--- config.mk ---
export PLATFORM = asap7
export DESIGN_NAME = piezo_sound_scheduler
export DESIGN_NICKNAME = d
export VERILOG_FILES = /design/src/rtl/piezo_sched_pkg.sv /design/src/rtl/piezo_tone_gen.sv /design/src/rtl/piezo_sound_scheduler.sv
export SDC_FILE = /design/constraint.sdc
export NUM_CORES = 1
export LEC_CHECK = 0
export ABC_AREA = 1
export BUFFER_PORTS_ARGS = -buffer_cell BUFx2_ASAP7_75t_R
export CAP_MARGIN = 5
export CORE_MARGIN = 1.5
export CORE_UTILIZATION = 30
export CORNER = TC
export CTS_CLUSTER_DIAMETER = 5
export DETAILED_ROUTE_END_ITERATION = 16
export PLACE_DENSITY = 0.46
export SKIP_LAST_GASP = 1
export SYNTH_ARGS = -nofsm -noshare
export SYNTH_HDL_FRONTEND = slang
export SYNTH_SLANG_ARGS = --single-unit
--- constraint.sdc ---
# times in ps, capacitances in fF
create_clock -name clk_1k -period 590 [get_ports clk_1k]
set_input_delay 118 -clock clk_1k [delete_from_list [all_inputs] [get_ports clk_1k]]
set_output_delay 118 -clock clk_1k [all_outputs]
set_load 2 [all_outputs]
--- src/rtl/piezo_sched_pkg.sv ---
// Shared types and constants for the piezo sound scheduler: state encoding,
// grant bit positions, tone half-period settings and chime count helpers.
package piezo_sched_pkg;

    typedef enum logic [2:0] {
        ST_IDLE      = 3'd0,
        ST_ALARM     = 3'd1,
        ST_TIMER     = 3'd2,
        ST_CHIME_ON  = 3'd3,
        ST_CHIME_OFF = 3'd4,
        ST_CLICK     = 3'd5
    } sched_state_e;

    localparam int unsigned GNT_W     = 4;
    localparam int unsigned GNT_ALARM = 3;
    localparam int unsigned GNT_TIMER = 2;
    localparam int unsigned GNT_CHIME = 1;
    localparam int unsigned GNT_CLICK = 0;

    localparam int unsigned HALF_W = 2;
    localparam logic [HALF_W-1:0] HALF_CLICK = 2'd0;
    localparam logic [HALF_W-1:0] HALF_TIMER = 2'd1;
    localparam logic [HALF_W-1:0] HALF_CHIME = 2'd2;

    localparam int unsigned COUNT_W = 4;
    localparam logic [COUNT_W-1:0] CHIME_MAX = 4'd12;

    // Out-of-range hour counts ring the full twelve.
    function automatic logic [COUNT_W-1:0] chime_sat(input logic [COUNT_W-1:0] c);
        return ((c == '0) || (c > CHIME_MAX)) ? CHIME_MAX : c;
    endfunction

    function automatic logic [GNT_W-1:0] grant_of(input sched_state_e s);
        logic [GNT_W-1:0] g;
        g = '0;
        case (s)
            ST_ALARM:     g[GNT_ALARM] = 1'b1;
            ST_TIMER:     g[GNT_TIMER] = 1'b1;
            ST_CHIME_ON:  g[GNT_CHIME] = 1'b1;
            ST_CHIME_OFF: g[GNT_CHIME] = 1'b1;
            ST_CLICK:     g[GNT_CLICK] = 1'b1;
            default:      g = '0;
        endcase
        return g;
    endfunction

endpackage

--- src/rtl/piezo_tone_gen.sv ---
// Square-wave tone generator toggling every half+1 cycles; can also pass an
// external level straight to its registered output.
module piezo_tone_gen
    import piezo_sched_pkg::*;
(
    input  logic              clk_1k,
    input  logic              rst_n,
    input  logic              clear,
    input  logic              en,
    input  logic              pass_en,
    input  logic              pass_val,
    input  logic [HALF_W-1:0] half,
    output logic              tone
);

    logic [HALF_W-1:0] cnt;

    always_ff @(posedge clk_1k or negedge rst_n) begin
        if (!rst_n) begin
            cnt  <= '0;
            tone <= 1'b0;
        end else if (clear) begin
            cnt  <= '0;
            tone <= 1'b0;
        end else if (pass_en) begin
            cnt  <= '0;
            tone <= pass_val;
        end else if (en) begin
            if (cnt == half) begin
                cnt  <= '0;
                tone <= ~tone;
            end else begin
                cnt <= cnt + HALF_W'(1);
            end
        end
    end

endmodule

--- src/rtl/piezo_sound_scheduler.sv ---
// Fixed-priority arbiter and cadence sequencer sharing the single piezo
// between alarm melody, timer beep, hourly chime and key click.
module piezo_sound_scheduler #(
    parameter int unsigned CLICK_MS     = 20,
    parameter int unsigned CHIME_ON_MS  = 200,
    parameter int unsigned CHIME_OFF_MS = 300,
    parameter int unsigned TIMER_ON_MS  = 250,
    parameter int unsigned TIMER_OFF_MS = 250
) (
    input  logic       clk_1k,
    input  logic       rst_n,
    input  logic       mute,
    input  logic       alarm_req,
    input  logic       alarm_tone,
    input  logic       timer_req,
    input  logic       chime_trig,
    input  logic [3:0] chime_count,
    input  logic       click_trig,
    output logic       piezo,
    output logic [3:0] grant,
    output logic       busy
);
    import piezo_sched_pkg::*;

    localparam int unsigned MAX_A   = (CLICK_MS > CHIME_ON_MS) ? CLICK_MS : CHIME_ON_MS;
    localparam int unsigned MAX_B   = (CHIME_OFF_MS > TIMER_ON_MS) ? CHIME_OFF_MS : TIMER_ON_MS;
    localparam int unsigned MAX_AB  = (MAX_A > MAX_B) ? MAX_A : MAX_B;
    localparam int unsigned DUR_MAX = (MAX_AB > TIMER_OFF_MS) ? MAX_AB : TIMER_OFF_MS;
    localparam int unsigned DUR_W   = $clog2(DUR_MAX + 1);

    sched_state_e         state, state_d;
    logic [DUR_W-1:0]     dur, dur_d, phase_last_c;
    logic                 timer_off, timer_off_d;
    logic                 chime_pend, chime_pend_d;
    logic [COUNT_W-1:0]   chime_left, chime_left_d;
    logic                 chime_ok_c, click_ok_c, phase_end_c;
    logic                 in_chime_c, in_seq_c, chime_start_c, preempt_c;
    logic                 tone_clear_c, tone_en_c, tone_pass_c;
    logic [HALF_W-1:0]    tone_half_c;

    // Last cycle index of the current timed phase.
    always_comb begin
        phase_last_c = '0;
        case (state)
            ST_CLICK:     phase_last_c = DUR_W'(CLICK_MS - 1);
            ST_CHIME_ON:  phase_last_c = DUR_W'(CHIME_ON_MS - 1);
            ST_CHIME_OFF: phase_last_c = DUR_W'(CHIME_OFF_MS - 1);
            ST_TIMER:     phase_last_c = timer_off ? DUR_W'(TIMER_OFF_MS - 1)
                                                   : DUR_W'(TIMER_ON_MS - 1);
            default:      phase_last_c = '0;
        endcase
    end

    always_comb begin
        state_d       = state;
        dur_d         = dur + DUR_W'(1);
        timer_off_d   = timer_off;
        chime_pend_d  = chime_pend;
        chime_left_d  = chime_left;
        chime_ok_c    = chime_trig && !mute;
        click_ok_c    = click_trig && !mute;
        phase_end_c   = (dur == phase_last_c);
        in_chime_c    = (state == ST_CHIME_ON) || (state == ST_CHIME_OFF);
        in_seq_c      = in_chime_c || (state == ST_CLICK);

        if (alarm_req) begin
            state_d = ST_ALARM;
        end else if (timer_req && (state != ST_ALARM)) begin
            state_d = ST_TIMER;
        end else begin
            case (state)
                ST_IDLE: begin
                    if (!mute && (chime_pend || chime_ok_c)) state_d = ST_CHIME_ON;
                    else if (click_ok_c)                     state_d = ST_CLICK;
                end
                ST_ALARM: state_d = timer_req ? ST_TIMER : ST_IDLE;
                ST_TIMER: state_d = ST_IDLE;
                ST_CHIME_ON: begin
                    if (mute) state_d = ST_IDLE;
                    else if (phase_end_c)
                        state_d = (chime_left <= COUNT_W'(1)) ? ST_IDLE : ST_CHIME_OFF;
                end
                ST_CHIME_OFF: begin
                    if (mute)             state_d = ST_IDLE;
                    else if (phase_end_c) state_d = ST_CHIME_ON;
                end
                ST_CLICK: begin
                    if (mute) state_d = ST_IDLE;
                    else if (phase_end_c)
                        state_d = (chime_pend || chime_ok_c) ? ST_CHIME_ON : ST_IDLE;
                end
                default: state_d = ST_IDLE;
            endcase
        end

        chime_start_c = (state_d == ST_CHIME_ON) && !in_chime_c;
        preempt_c     = in_seq_c && ((state_d == ST_ALARM) || (state_d == ST_TIMER));

        if ((state_d != state) || (state_d == ST_IDLE) || (state_d == ST_ALARM)) begin
            dur_d       = '0;
            timer_off_d = 1'b0;
        end else if ((state == ST_TIMER) && phase_end_c) begin
            dur_d       = '0;
            timer_off_d = !timer_off;
        end

        if (chime_ok_c && !in_chime_c) chime_pend_d = 1'b1;
        if (mute || chime_start_c || preempt_c) chime_pend_d = 1'b0;

        if (chime_ok_c)
            chime_left_d = chime_sat(chime_count);
        else if ((state == ST_CHIME_ON) && phase_end_c && (chime_left != '0))
            chime_left_d = chime_left - COUNT_W'(1);

        // Tone restarts from zero on every entry and stays low through silence.
        tone_clear_c = (state_d != state) || (state_d == ST_IDLE) ||
                       (state_d == ST_CHIME_OFF) || ((state_d == ST_TIMER) && timer_off_d);
        tone_en_c    = (state == ST_CLICK) || (state == ST_CHIME_ON) ||
                       ((state == ST_TIMER) && !timer_off);
        tone_pass_c  = (state == ST_ALARM);
        case (state)
            ST_TIMER: tone_half_c = HALF_TIMER;
            ST_CLICK: tone_half_c = HALF_CLICK;
            default:  tone_half_c = HALF_CHIME;
        endcase
    end

    always_ff @(posedge clk_1k or negedge rst_n) begin
        if (!rst_n) begin
            state      <= ST_IDLE;
            dur        <= '0;
            timer_off  <= 1'b0;
            chime_pend <= 1'b0;
            chime_left <= '0;
            grant      <= '0;
            busy       <= 1'b0;
        end else begin
            state      <= state_d;
            dur        <= dur_d;
            timer_off  <= timer_off_d;
            chime_pend <= chime_pend_d;
            chime_left <= chime_left_d;
            grant      <= grant_of(state_d);
            busy       <= (state_d != ST_IDLE);
        end
    end

    piezo_tone_gen u_tone (
        .clk_1k   (clk_1k),
        .rst_n    (rst_n),
        .clear    (tone_clear_c),
        .en       (tone_en_c),
        .pass_en  (tone_pass_c),
        .pass_val (alarm_tone),
        .half     (tone_half_c),
        .tone     (piezo)
    );

endmodule

* Word level (Yosys, flattened, before mapping)
Cells that the tools add are included. W data, S select, Z words.
Word-level totals: bits of input ports 12, latch bits 0, memories kept 0, ROM bits 0, bits in registers 26, word-level logic and storage cells 105, RAM bits 0
Operators by class: muxes and demuxes 37, multiply operators 0, order comparisons 2, shift-type cells 0, bitwise gates (word level) 1, reductions and logical operators 39, $add $sub $neg 3, divide/modulo/power cells 0, eq/ne operators 14
Operator list (count):
- $pmux W9 S4 | 1
- $mux W3 | 11
- $mux W9 | 2
- $pmux W3 S5 | 1
- $logic_or A1 B1 Y1 | 13
- $eq A3 B2 Y1 const B | 4
- $eq A3 B3 Y1 const B | 4
- $logic_and A1 B1 Y1 | 12
- $mux W1 | 12
- $mux W2 | 6
- $mux W4 | 3
- $add A9 B1 Y9 const B | 1
- $eq A9 B9 Y1 | 1
- $reduce_bool A3 Y1 | 3
- $eq A3 B1 Y1 const B | 2
- $logic_not A3 Y1 | 2
- $gt A4 B4 Y1 const B | 1
- $le A4 B1 Y1 const B | 1
- $logic_not A4 Y1 | 1
- $pmux W2 S2 | 1
- $reduce_bool A2 Y1 | 2
- $reduce_bool A4 Y1 | 1
- $sub A4 B1 Y4 const B | 1
- $logic_not A1 Y1 | 3
- 7 further kinds | 7

* Longest topological paths before layout
Gate-level depths: netlist of the first run.
word-level depth 17, gate-level depth with buffers 21, depth with buffers taken out 20

* Cells and area by module
From an unflattened synthesis of the first run, not the netlist that was laid out.
Unflattened totals: cell total of the unflattened synthesis 283, area, all modules 35.692 µm²
Modules (own cells, without submodules):
- piezo_sound_scheduler | times used 1, area an instance 31.784 µm², cells each 256
- piezo_tone_gen | times used 1, area an instance 3.907 µm², cells each 27

* Least setup slack after synthesis of the first run
No wires, ideal clock.
kind input port to flip-flop, from in chime_trig, to reg u_tone.tone, cell stages on the path 18, arrival 457.6 ps, setup time 22.1 ps, data required time 567.9 ps, slack 110.3 ps, cell sequence INVx1 -> NOR2x1 -> INVx1 -> AND2x2 -> AO21x1 -> INVx1 -> NAND3x1 -> AOI21x1 -> OAI21x1 -> NAND2x1 -> NAND3x2 -> NOR2x2 -> AND2x2 -> OAI21x1 -> NOR2x2 -> OAI21x1 -> NAND2x1 -> NAND2x1
Between the ends: longest elaborated chain between the ends 16, elaborated cells between the ends (all ways) 25, those cells by class 4 x eq/ne; 9 x mux; 12 x reduce/logical
Ends and longest elaborated chain:
- start: declaration | line piezo_sound_scheduler.sv:16 | input logic chime_trig,
- $logic_and A1 B1 Y1 (*) | line piezo_sound_scheduler.sv:60 | chime_ok_c = chime_trig && !mute;
- $logic_or A1 B1 Y1 (*) | line piezo_sound_scheduler.sv:73, piezo_sound_scheduler.sv:90
- $mux W2 | line piezo_sound_scheduler.sv:90 | state_d = (chime_pend || chime_ok_c) ? ST_CHIME_ON : ST_IDLE;
- $mux W3 | line piezo_sound_scheduler.sv:89 | else if (phase_end_c)
- $mux W3 | line piezo_sound_scheduler.sv:88 | if (mute) state_d = ST_IDLE;
- $pmux W3 S5 (*) | line piezo_sound_scheduler.sv:71 | case (state)
- $mux W3 (*) | line piezo_sound_scheduler.sv:68 | end else if (timer_req && (state != ST_ALARM)) begin
- $mux W3 (*) | line piezo_sound_scheduler.sv:66 | if (alarm_req) begin
- $ne A3 B3 Y1 or $logic_not A3 Y1 (tied branches) | line piezo_sound_scheduler.sv:99, piezo_sound_scheduler.sv:116
- $logic_or A1 B1 Y1 | line piezo_sound_scheduler.sv:99, piezo_sound_scheduler.sv:116
- $logic_or A1 B1 Y1 | line piezo_sound_scheduler.sv:99 | if ((state_d != state) || (state_d == ST_IDLE) || (state_d == ST_ALARM)) begin
- $mux W1 | line piezo_sound_scheduler.sv:99
- $logic_and A1 B1 Y1 | line piezo_sound_scheduler.sv:117 | (state_d == ST_CHIME_OFF) || ((state_d == ST_TIMER) && timer_off_d);
- $logic_or A1 B1 Y1 (*) | line piezo_sound_scheduler.sv:117
- $reduce_bool A3 Y1 (no line)
- $reduce_and A2 Y1 (no line)
- end signal: assignment | line piezo_tone_gen.sv:27 | tone <= pass_val;
- end signal: assignment | line piezo_tone_gen.sv:31 | tone <= ~tone;
- end: declaration | line piezo_tone_gen.sv:13 | output logic tone
Every way passes the cells marked *; elsewhere a longest branch is shown, timed or not. A chain may end at the register's enable or synchronous reset.

* Worst setup path in the final report of the first run
from reg state[1], to reg u_tone.tone
Between the ends: longest elaborated chain between the ends 16, elaborated cells between the ends (all ways) 44, those cells by class 12 x eq/ne; 17 x mux; 15 x reduce/logical
Ends and longest elaborated chain:
- start: declaration | line piezo_sound_scheduler.sv:31 | sched_state_e state, state_d;
- start signal: assignment | line piezo_sound_scheduler.sv:138 | state <= state_d;
- $eq A3 B2 Y1, or another cell as far along | line piezo_sound_scheduler.sv:44 | case (state)
- $pmux W9 S4 | line piezo_sound_scheduler.sv:44
- $eq A9 B9 Y1 | line piezo_sound_scheduler.sv:62 | phase_end_c = (dur == phase_last_c);
- $mux W3 (on tied branches) | line piezo_sound_scheduler.sv:89, piezo_sound_scheduler.sv:80, piezo_sound_scheduler.sv:85
- $mux W3 (on tied branches) | line piezo_sound_scheduler.sv:88, piezo_sound_scheduler.sv:79, piezo_sound_scheduler.sv:84
- $pmux W3 S5 | line piezo_sound_scheduler.sv:71
- $mux W3 (*) | line piezo_sound_scheduler.sv:68
- $mux W3 (*) | line piezo_sound_scheduler.sv:66
- via state_d[2] | line piezo_sound_scheduler.sv:31
- $ne A3 B3 Y1 or $logic_not A3 Y1 (tied branches) | line piezo_sound_scheduler.sv:99, piezo_sound_scheduler.sv:116
- $logic_or A1 B1 Y1 | line piezo_sound_scheduler.sv:99, piezo_sound_scheduler.sv:116
- $logic_or A1 B1 Y1 | line piezo_sound_scheduler.sv:99
- $mux W1 | line piezo_sound_scheduler.sv:99
- $logic_and A1 B1 Y1 | line piezo_sound_scheduler.sv:117
- $logic_or A1 B1 Y1 (*) | line piezo_sound_scheduler.sv:117
- $reduce_bool A3 Y1 (no line)
- $reduce_and A2 Y1 (no line)
The timed path passes the listed nets; every way through them passes the cells marked *.

==> results of run 1 <==
sequential cells by signal, indices dropped and copies added (netlist names):
name / count
busy: 1
chime_left: 4
chime_pend: 1
dur: 9
grant: 4
state: 3
timer_off: 1
u_tone.cnt: 2
u_tone.tone: 1
metal layers:
metal | vias up | GRT usage [%] | share of wire [%]
M1 | 890 | - | -
M5 | 0 | 1.274 | 3.2
M6 | 0 | 0 | 0
M7 | - | 0 | 0
M2 | 1242 | 10.38 | 42
M3 | 73 | 8.847 | 49
M4 | 18 | 0.8703 | 5.2
area by class of cell:
class | count | area share (%)
clock buffers | 3 | 0.5792
inverters | 59 | 7.606
multi-input cells | 175 | 52.63
flip-flops and latches | 26 | 26.10
well taps | 76 | 5.869
tie cells | 26 | 3.012
repair buffers | 21 | 4.208
logic make-up (layout without fill, tap and decap cells):
logic type,Yosys count,count (layout),share of synthesized area [%]
xor gates and xnor gates,12,12,5.882
DFF,26,26,29.46
and+or+nand+nor,105,105,34.07
buffers and inverters,64,83,11.02
other,1,26,0.1307
AOI/OAI and AO/OA,58,58,19.43
power by group through the flow:
| stage | registers [mW] | logic, mW | clock network [mW] |
|---|---|---|---|
| detailed placement | 0.0485 | 0.0595 | 0 |
| CTS | 0.0471 | 0.0596 | 0.0226 |
| global route | 0.0476 | 0.0628 | 0.0242 |
| finish | 0.0471 | 0.0590 | 0.0216 |
| global placement | 0.0485 | 0.0595 | 0 |
| floorplan | 0.0473 | 0.0528 | 0 |
metrics by stage:
| stage | instances | power [mW] | hold WS, ps | util, % | area [um2] |
|---|---|---|---|---|---|
| after global routing | 386 | 0.1346 | 56.39 | 34.95 | 37.76 |
| after floorplan | 291 | 0.1001 | 54.75 | - | 34.55 |
| after global placement | 383 | 0.1079 | 56.78 | 34.75 | 37.54 |
| after detailed placement | 383 | 0.1080 | 56.76 | 34.75 | 37.54 |
| after CTS | 386 | 0.1293 | 54.51 | 34.95 | 37.76 |
| final | 386 | 0.1277 | 53.68 | 34.95 | 37.76 |
worst register-to-register path, delay by kind of cell, from the launching register on:
family                    cells  stage delay [ps]
xor gates and xnor gates      2               83
and+or+nand+nor              11              262
DFF                           1              105
buffers and inverters         1               11
AOI/OAI and AO/OA             3               51
final timing paths:
path,endpoint,slack [ps]
worst max-delay path,u_tone.tone$_DFFE_PN0P_,62
max in group asynchronous,dur[3]$_DFF_PN0_,486
worst max register to register,u_tone.tone$_DFFE_PN0P_,62
worst min-delay path,chime_left[3]$_DFFE_PN0P_,54
min in group asynchronous,u_tone.cnt[0]$_DFFE_PN0P_,77
worst min register to register,chime_left[3]$_DFFE_PN0P_,54
cell usage in the layout (no fill, tap or decap), types with 2 or more instances in the layout:
master / instances
NAND3x1: 8
NAND3x2: 2
BUFx3: 4
AO21x1: 11
NAND2x2: 3
OAI21x1: 21
XOR2x2: 6
NOR2x2: 6
XNOR2x2: 3
NOR3x1: 6
AND2x2: 12
BUFx2: 20
INVx8: 2
INVx1: 52
OR3x1: 5
NOR2x1: 27
AND4x1: 3
AND3x1: 9
INVx2: 4
AOI211x1: 2
OA21x2: 4
DFFASRHQNx1: 26
AOI21x1: 17
XOR2x1: 3
OA211x2: 3
NAND2x1: 22
TIEHIx1: 26
==> results_dict.tcl, run 1 <==
set metrics [dict create \
    via_per_inst 5.759 \
    slew_viol_final 0 \
    grt_pass1_wl_mm 1.027 \
    synthArstFlopShare_pct 100.0 \
    critical_path.top_delay_family "simple AND/OR/NAND/NOR gates" \
    cts-hold-fix-buffers 0 \
    layout-drive-gt1-share_pct 22.90 \
    dieArea_um2 183.9 \
    syn_area_per_cell_um2 0.1258 \
    synth_area_um2 33.46 \
    rows 38 \
    power.share.clock_pct 16.9 \
    critical_path_buf_inv_count 1 \
    crit_start "state[1]$_DFF_PN0_" \
    first_pass_iters 2 \
    htree_levels 1 \
    start_kind "flip-flop" \
    grt_max_degree 27 \
    tightest_slew_ps 121.3 \
    yosys_register_bits 26 \
    status "finished clean" \
    p_sw_share_pct 45.88 \
    cp_cell_sequence "NAND3x1 > XNOR2x2 > NAND2x1 > NOR2x2 > NAND2x2 > INVx2 > NAND2x1 > AOI21x1 > XOR2x1 > NAND3x2 > NOR2x2 > AND2x2 > OAI21x1 > NOR2x2 > OAI21x1 > NAND2x1 > NAND2x1" \
    critical_path.max_stage_delay_ps 105 \
    setup_tns_ps 0 \
    r2r_cells 17 \
    arrival_ps 565 \
    cts_tree "built" \
    path_depth 17 \
    synth_area_leader_cell "DFFASRHQNx1" \
    hold_start "chime_left[3]$_DFFE_PN0P_" \
    clkTransAtPathRegs_ps 46 \
    io_pins 18 \
    synth.top_cell.area_share_pct 29.46 \
    maxCapViolations 0 \
    wl_m3_um 311 \
    vias 2223 \
    drt-initial-drc-count 25 \
    hold_class "reg -> reg" \
    m4_length_um 33 \
    fp.dieH_um 13.56 \
    antenna_cells 0 \
    area.growth.synth_to_final_pct 12.85 \
    synthTopCellsByArea "DFFASRHQNx1 (29%), OAI21x1 (7.3%), NOR2x1 (7.1%)" \
    chipWidth_um 13.56 \
    end_kind "flip-flop" \
    antenna_left 0 \
    grt_pass1_vias 2108 \
    cpMostUsedCell "NAND2x1" \
    setup_viol 0 \
    fp.coreArea_um2 108.0 \
    m2_length_um 269 \
    powerDensity_nw_per_um2 3383 \
    fin_skew_ps 5.244 \
    yosysWarnings 1 \
    ys.flop_type "DFFASRHQNx1" \
    cts.sinks 26 \
    grtUsageTotal_pct 4.402 \
    critPathRequiredTime_ps 628 \
    peakVddDrop_uv 874.4 \
    rr_startpoint "state[1]$_DFF_PN0_" \
    leakage_nw 25.39 \
    hold_viol 0 \
    n_fill_cell 563 \
    clockBufferDepth 2 \
    combPwrFrac_pct 46.2 \
    finalCriticalPeriod_ps 527.6 \
    dp_hpwl_um 526.6 \
    crit_fanout 5 \
    cts_buffers 3 \
    post_cts_resize_count 0 \
    seq_power_share_pct 36.8 \
    totalWireLength_um 634 \
    overflow 0 \
    rsz0062_at_grt "false" \
    final.setup.worst_slack_ps 62.39 \
    clk_latency_ps 53 \
    start_util_pct 30.97 \
    nets 324 \
    post-route-drc-count 0 \
    gp_congestion 0.5492 \
    multi_input_area_um2 19.87 \
    ys_top_cells_by_count "INVx1 (52), NOR2x1 (27), DFFASRHQNx1 (26)" \
    power.internal_mw 0.06911 \
    final-seq-area_um2 9.856 \
    wl_per_cell_um 1.642 \
    hold_depth 1 \
    slowest_stage "DFFASRHQNx1" \
    port_buffers 17 \
    synth_most_common_cell "INVx1" \
    synth_cells 266 \
    p_sw_mw 0.05861 \
    path_class "reg -> reg" \
    cts_root_buffer "BUFx2" \
    post-route-period-util_pct 89.42 \
    yosysSeqAreaShare_pct 29.46 \
    fmax_ghz 1.895 \
    post-place-ws_ps 54.34 \
    cts_setup_buffers 0 \
    relSlewSlack_pct 62.10 \
    synth_cell_types 31 \
]
(Power assumes the default switching activity.)
==> run 2, diff against run 1 <==
--- a/config.mk
+++ b/config.mk
@@ -8,6 +8,7 @@
 export ABC_AREA = 1
 export BUFFER_PORTS_ARGS = -buffer_cell BUFx2_ASAP7_75t_R
 export CAP_MARGIN = 5
+export CORE_ASPECT_RATIO = 1.1
 export CORE_MARGIN = 1.5
 export CORE_UTILIZATION = 30
 export CORNER = TC
@@ -15,6 +16,7 @@
 export DETAILED_ROUTE_END_ITERATION = 16
 export PLACE_DENSITY = 0.46
 export SKIP_LAST_GASP = 1
+export SLEW_MARGIN = 20
 export SYNTH_ARGS = -nofsm -noshare
 export SYNTH_HDL_FRONTEND = slang
 export SYNTH_SLANG_ARGS = --single-unit
==> run 2 against run 1 <==
Register-to-register slack better by 4 ps. Critical path type unchanged. Die area about the same. Combinational power up 0.7%.
==> results_dict.tcl, run 2 (synthesized netlist as in run 1, its figures left out) <==
set metrics [dict create \
    status "finished clean" \
    post-route-period-util_pct 88.83 \
    dp_hpwl_um 524.5 \
    vias 2194 \
    clkTransAtPathRegs_ps 29 \
    crit_fanout 7 \
    clk_latency_ps 55 \
    grt_max_degree 27 \
    top_register "dur" \
    rsz0062_at_grt "false" \
    multi_input_area_um2 19.87 \
    first_pass_iters 2 \
    setup_viol 0 \
    post-route-drc-count 0 \
    start_util_pct 30.85 \
    fp.coreArea_um2 108.5 \
    overflow 0 \
    relSlewSlack_pct 61.13 \
    cts_root_buffer "BUFx4" \
    drt-initial-drc-count 38 \
    dieArea_um2 184.0 \
    fmax_ghz 1.908 \
    start_kind "flip-flop" \
    cts_setup_buffers 0 \
    cts.sinks 26 \
    post_cts_resize_count 0 \
    p_total_mw 0.1331 \
    critical_path.max_stage_delay_ps 100 \
    grtUsageTotal_pct 4.451 \
    final-seq-area_um2 9.856 \
    layout-drive-gt1-share_pct 22.90 \
    port_buffers 17 \
    slew_viol_final 0 \
    fin_skew_ps 3.175 \
    layout_top_registers "dur: 9 flops, chime_left: 4 flops, grant: 4 flops" \
    wl_per_cell_um 1.631 \
    final_cell_mix "INVx1 (52), NOR2x1 (27), DFFASRHQNx1 (26), TIEHIx1 (26), NAND2x1 (22)" \
    finalCriticalPeriod_ps 524.1 \
    utilization_pct 35.00 \
    cp_cell_sequence "NAND2x2 > OAI21x1 > XOR2x2 > NOR3x2 > NAND2x2 > INVx2 > NAND2x1 > AOI21x1 > XOR2x1 > NAND3x2 > NOR2x2 > AND2x2 > OAI21x1 > NOR2x2 > OAI21x1 > NAND2x1 > NAND2x1" \
    n_fill_cell 555 \
    gp_congestion 0.5463 \
    critPathRequiredTime_ps 632 \
    antenna_cells 0 \
    cts_buffers 3 \
    rows 40 \
    cts-hold-fix-buffers 0 \
    nets 324 \
    clockBufferDepth 2 \
    via_per_inst 5.626 \
    cts_tree "built" \
    largest_reg_flops 9 \
    layout_commonest_cell "INVx1" \
    peakVddDrop_uv 774.7 \
    powerDensity_nw_per_um2 3506 \
    end_kind "flip-flop" \
    area.growth.synth_to_final_pct 13.46 \
    io_pins 18 \
    hold_viol 0 \
    slowest_stage "DFFASRHQNx1" \
    chipWidth_um 13.07 \
    grt_pass1_wl_mm 1.060 \
    totalWireLength_um 636 \
    setup_tns_ps 0 \
    grt_pass1_vias 2155 \
    htree_levels 1 \
    antenna_left 0 \
    hold_class "reg -> reg" \
    maxCapViolations 0 \
    tightest_slew_ps 124.4 \
    arrival_ps 566 \
    fp.dieH_um 14.08 \
    path_class "reg -> reg" \
    leakage_nw 25.55 \
]
==> run 2: through the flow <==
| step | worst slack, ps | hold WS, ps | instance area, um2 | cells |
|---|---|---|---|---|
| finish | 65.93 | 55.08 | 37.97 | 390 |
| global route | 45.33 | 56.12 | 37.97 | 390 |
| CTS | 66.14 | 55.55 | 37.97 | 390 |
| detailed placement | 51.54 | 56.83 | 37.66 | 387 |
| global placement | 52.65 | 56.19 | 37.66 | 387 |
| floorplan | 110.3 | 54.75 | 34.55 | 291 |
==> run 2: routing by layer <==
layer / wire length [um] / global-route usage [%]
M3: 317 / 9.280
M7: 0 / 0
M6: 0 / 0
M2: 279 / 10.38
M5: 15 / 1.180
M4: 24 / 0.6812
==> run 2: report_power, final <==
group          total [mW]  internal (mW)  switching, mW  leakage (nW)
sequential         0.0475         0.0412        0.00628          4.01
combinational      0.0594         0.0228         0.0366          21.2
clock              0.0262        0.00939         0.0168         0.358
==> run 2: cell type report <==
type	instances	share of cell area, %
Multi-Input combinational cell	175	52.34
Sequential cell	26	25.96
Inverter	59	7.565
Tap cell	80	6.144
Timing Repair Buffer	21	4.186
Tie cell	26	2.995
Clock buffer	3	0.8065
==> run 2: final timing paths <==
path                       depth (start not counted)  slack [ps]                       from                        end
max reg2reg                                       17          66         state[1]$_DFF_PN0_    u_tone.tone$_DFFE_PN0P_
max                                               17          66         state[1]$_DFF_PN0_    u_tone.tone$_DFFE_PN0P_
min in group asynchronous                          1          76                      rst_n  chime_left[0]$_DFFE_PN0P_
min reg2reg                                        1          55  chime_left[3]$_DFFE_PN0P_  chime_left[3]$_DFFE_PN0P_
max in group asynchronous                          1         484                      rst_n           dur[2]$_DFF_PN0_
min                                                1          55  chime_left[3]$_DFFE_PN0P_  chime_left[3]$_DFFE_PN0P_
==> run 2: worst max-delay path, delay by kind of cell, from the launching register on <==
kind / cells / cell delay, ps
buffers and inverters: 1 / 12
and+or+nand+nor: 10 / 226
xor gates and xnor gates: 2 / 81
DFF: 1 / 100
AOI/OAI and AO/OA: 4 / 86
==> run 3, diff against run 2 <==
--- a/config.mk
+++ b/config.mk
@@ -5,11 +5,11 @@
 export SDC_FILE = /design/constraint.sdc
 export NUM_CORES = 1
 export LEC_CHECK = 0
-export ABC_AREA = 1
+export ABC_AREA = 0
 export BUFFER_PORTS_ARGS = -buffer_cell BUFx2_ASAP7_75t_R
 export CAP_MARGIN = 5
 export CORE_ASPECT_RATIO = 1.1
-export CORE_MARGIN = 1.5
+export CORE_MARGIN = 1.2
 export CORE_UTILIZATION = 30
 export CORNER = TC
 export CTS_CLUSTER_DIAMETER = 5
==> run 3 against run 2 <==
Clock-buffer cell count is the same. Critical path depth shrank 8. Sequential cell count is the same. Sequential share of layout area grew 4.7 points. Clock power shrank 18%. Area after synthesis shrank 15%. Combinational power grew 11%. Critical endpoint is now u_tone.cnt[1]$_DFFE_PN0P_. Largest power group unchanged.
==> results_dict.tcl, run 3 <==
set metrics [dict create \
    chipWidth_um 11.66 \
    synth_cell_types 35 \
    clockBufferDepth 2 \
    area.growth.synth_to_final_pct 13.60 \
    dp_hpwl_um 439 \
    final.setup.worst_slack_ps 90.63 \
    synth_area_leader_cell "DFFASRHQNx1" \
    fmax_ghz 2.003 \
    syn_area_per_cell_um2 0.1311 \
    maxCapViolations 0 \
    synthArstFlopShare_pct 100.0 \
    clkTransAtPathRegs_ps 45 \
    via_per_inst 6.160 \
    path_class "reg -> reg" \
    p_total_mw 0.1379 \
    grtUsageTotal_pct 4.899 \
    setup_viol 0 \
    antenna_cells 0 \
    n_fill_cell 474 \
    leakage_nw 21.60 \
    wl_m3_um 281 \
    cts_tree "built" \
    post-route-period-util_pct 84.64 \
    nets 266 \
    status "finished clean" \
    end_kind "flip-flop" \
    peakVddDrop_uv 948.1 \
    start_util_pct 30.87 \
    fp.dieH_um 12.59 \
    overflow 0 \
    critPathRequiredTime_ps 627 \
    m4_length_um 23 \
    cts.sinks 26 \
    fp.coreArea_um2 91.71 \
    ys_top_cells_by_count "DFFASRHQNx1 (26), INVx1 (26), AO21x1 (15), OA21x2 (15), OR3x1 (12)" \
    post-route-drc-count 0 \
    layout_top_registers "dur: 9 flops, chime_left: 4 flops, grant: 4 flops" \
    top_register "dur" \
    utilization_pct 35.07 \
    slew_viol_final 0 \
    drt-initial-drc-count 76 \
    dieArea_um2 146.8 \
    wl_per_cell_um 1.748 \
    cts-hold-fix-buffers 0 \
    antenna_left 0 \
    m2_length_um 250 \
    yosys_register_bits 26 \
    synth_area_um2 28.31 \
    place_area_um2 31.94 \
    synth.top_cell.area_share_pct 34.81 \
    relSlewSlack_pct 54.47 \
    arrival_ps 537 \
    post-place-ws_ps 98.23 \
    clk_latency_ps 52 \
    hold_class "reg -> reg" \
    final_cell_mix "INVx1 (26), DFFASRHQNx1 (26), TIEHIx1 (26)" \
    layout-drive-gt1-share_pct 28.97 \
    first_pass_iters 4 \
    rows 37 \
    synth_cells 216 \
    start_kind "flip-flop" \
    yosysSeqAreaShare_pct 34.81 \
    finalCriticalPeriod_ps 499.4 \
    grt_pass1_vias 1921 \
    hold_viol 0 \
    fin_area_um2 32.16 \
    grt_max_degree 27 \
    stdcell_count 326 \
    totalWireLength_um 570 \
    grt_pass1_wl_um 946 \
    rsz0062_at_grt "false" \
    fin_skew_ps 4.589 \
    io_pins 18 \
    port_buffers 17 \
    cts_root_buffer "BUFx2" \
    post_cts_resize_count 0 \
    crit_fanout 12 \
    dp_cells 323 \
    yosysWarnings 1 \
    synthTopCellsByArea "DFFASRHQNx1 (35%), OA21x2 (5.4%), AO21x1 (4.6%)" \
    powerDensity_nw_per_um2 4288 \
    htree_levels 1 \
    ys.flop_type "DFFASRHQNx1" \
    hold_slack_ps 59.35 \
    tightest_slew_ps 145.7 \
    cts_buffers 3 \
    gp_congestion 0.5697 \
    cts_setup_buffers 0 \
    largest_reg_flops 9 \
    vias 2008 \
    setup_tns_ps 0 \
]
==> run 3: cell count changes after synthesis, sizes merged, moves of 5 or more <==
cell,before,now
OR3,5,13
AND4,3,12
INV,59,28
NOR2,33,5
NOR3,7,1
NAND2,25,11
BUF,5,10
OAI21,21,7
XOR2,9,4
AOI21,17,5
OA21,4,15
NAND3,10,0
OR2,0,8
==> run 3: logic make-up after synthesis <==
kind of cell | count (synthesis) | share of synthesized area, %
flip-flops | 26 | 34.81
AND/OR/NAND/NOR | 78 | 25.85
buffers and inverters | 38 | 7.775
AO/OA/AOI/OAI | 64 | 26.31
XOR/XNOR | 9 | 5.098
other | 1 | 0.1545
==> run 3: final timing paths <==
path	start	to	slack, ps	cells after the start
setup / recovery	state[2]$_DFF_PN0_	u_tone.cnt[1]$_DFFE_PN0P_	91	9
hold / removal	chime_left[2]$_DFFE_PN0P_	chime_left[2]$_DFFE_PN0P_	59	1
setup reg to reg	state[2]$_DFF_PN0_	u_tone.cnt[1]$_DFFE_PN0P_	91	9
hold reg to reg	chime_left[2]$_DFFE_PN0P_	chime_left[2]$_DFFE_PN0P_	59	1
max in group asynchronous	rst_n	grant[1]$_DFF_PN0_	486	1
min in group asynchronous	rst_n	dur[5]$_DFF_PN0_	77	1
==> run 3: worst max-delay path: stages (launching register included) <==
cell and delay, ps:
DFFASRHQNx1 107, INVx2 38, OR3x1 57, OA211x2 45, OR3x2 47, OR5x1 72, XOR2x2 38, NAND2x1 11
OA21x2 28, AND4x2 35
==> run 3: area by class of cell <==
cell class | count | area [um2] | area share, %
multi-input cells | 151 | 16.21 | 50.41
flip-flops and latches | 26 | 9.856 | 30.64
well taps | 74 | 2.158 | 6.709
repair buffers | 18 | 1.327 | 4.125
inverters | 28 | 1.254 | 3.898
tie cells | 26 | 1.137 | 3.536
clock buffers | 3 | 0.2187 | 0.6800
==> run 3: where the power goes <==
part           switching, mW  leakage [nW]  internal, mW
logic                 0.0351          17.4        0.0311
registers            0.00813          4.03        0.0421
clock network         0.0161         0.205       0.00536
==> run 3: routing by layer <==
layer	vias to the layer above	GRT usage [%]	part of all wire, %
M2	1111	11.50	44
M1	815	-	-
M7	-	0	0
M5	0	1.566	2.5
M6	0	0	0
M3	72	9.878	49
M4	10	0.8152	4.0
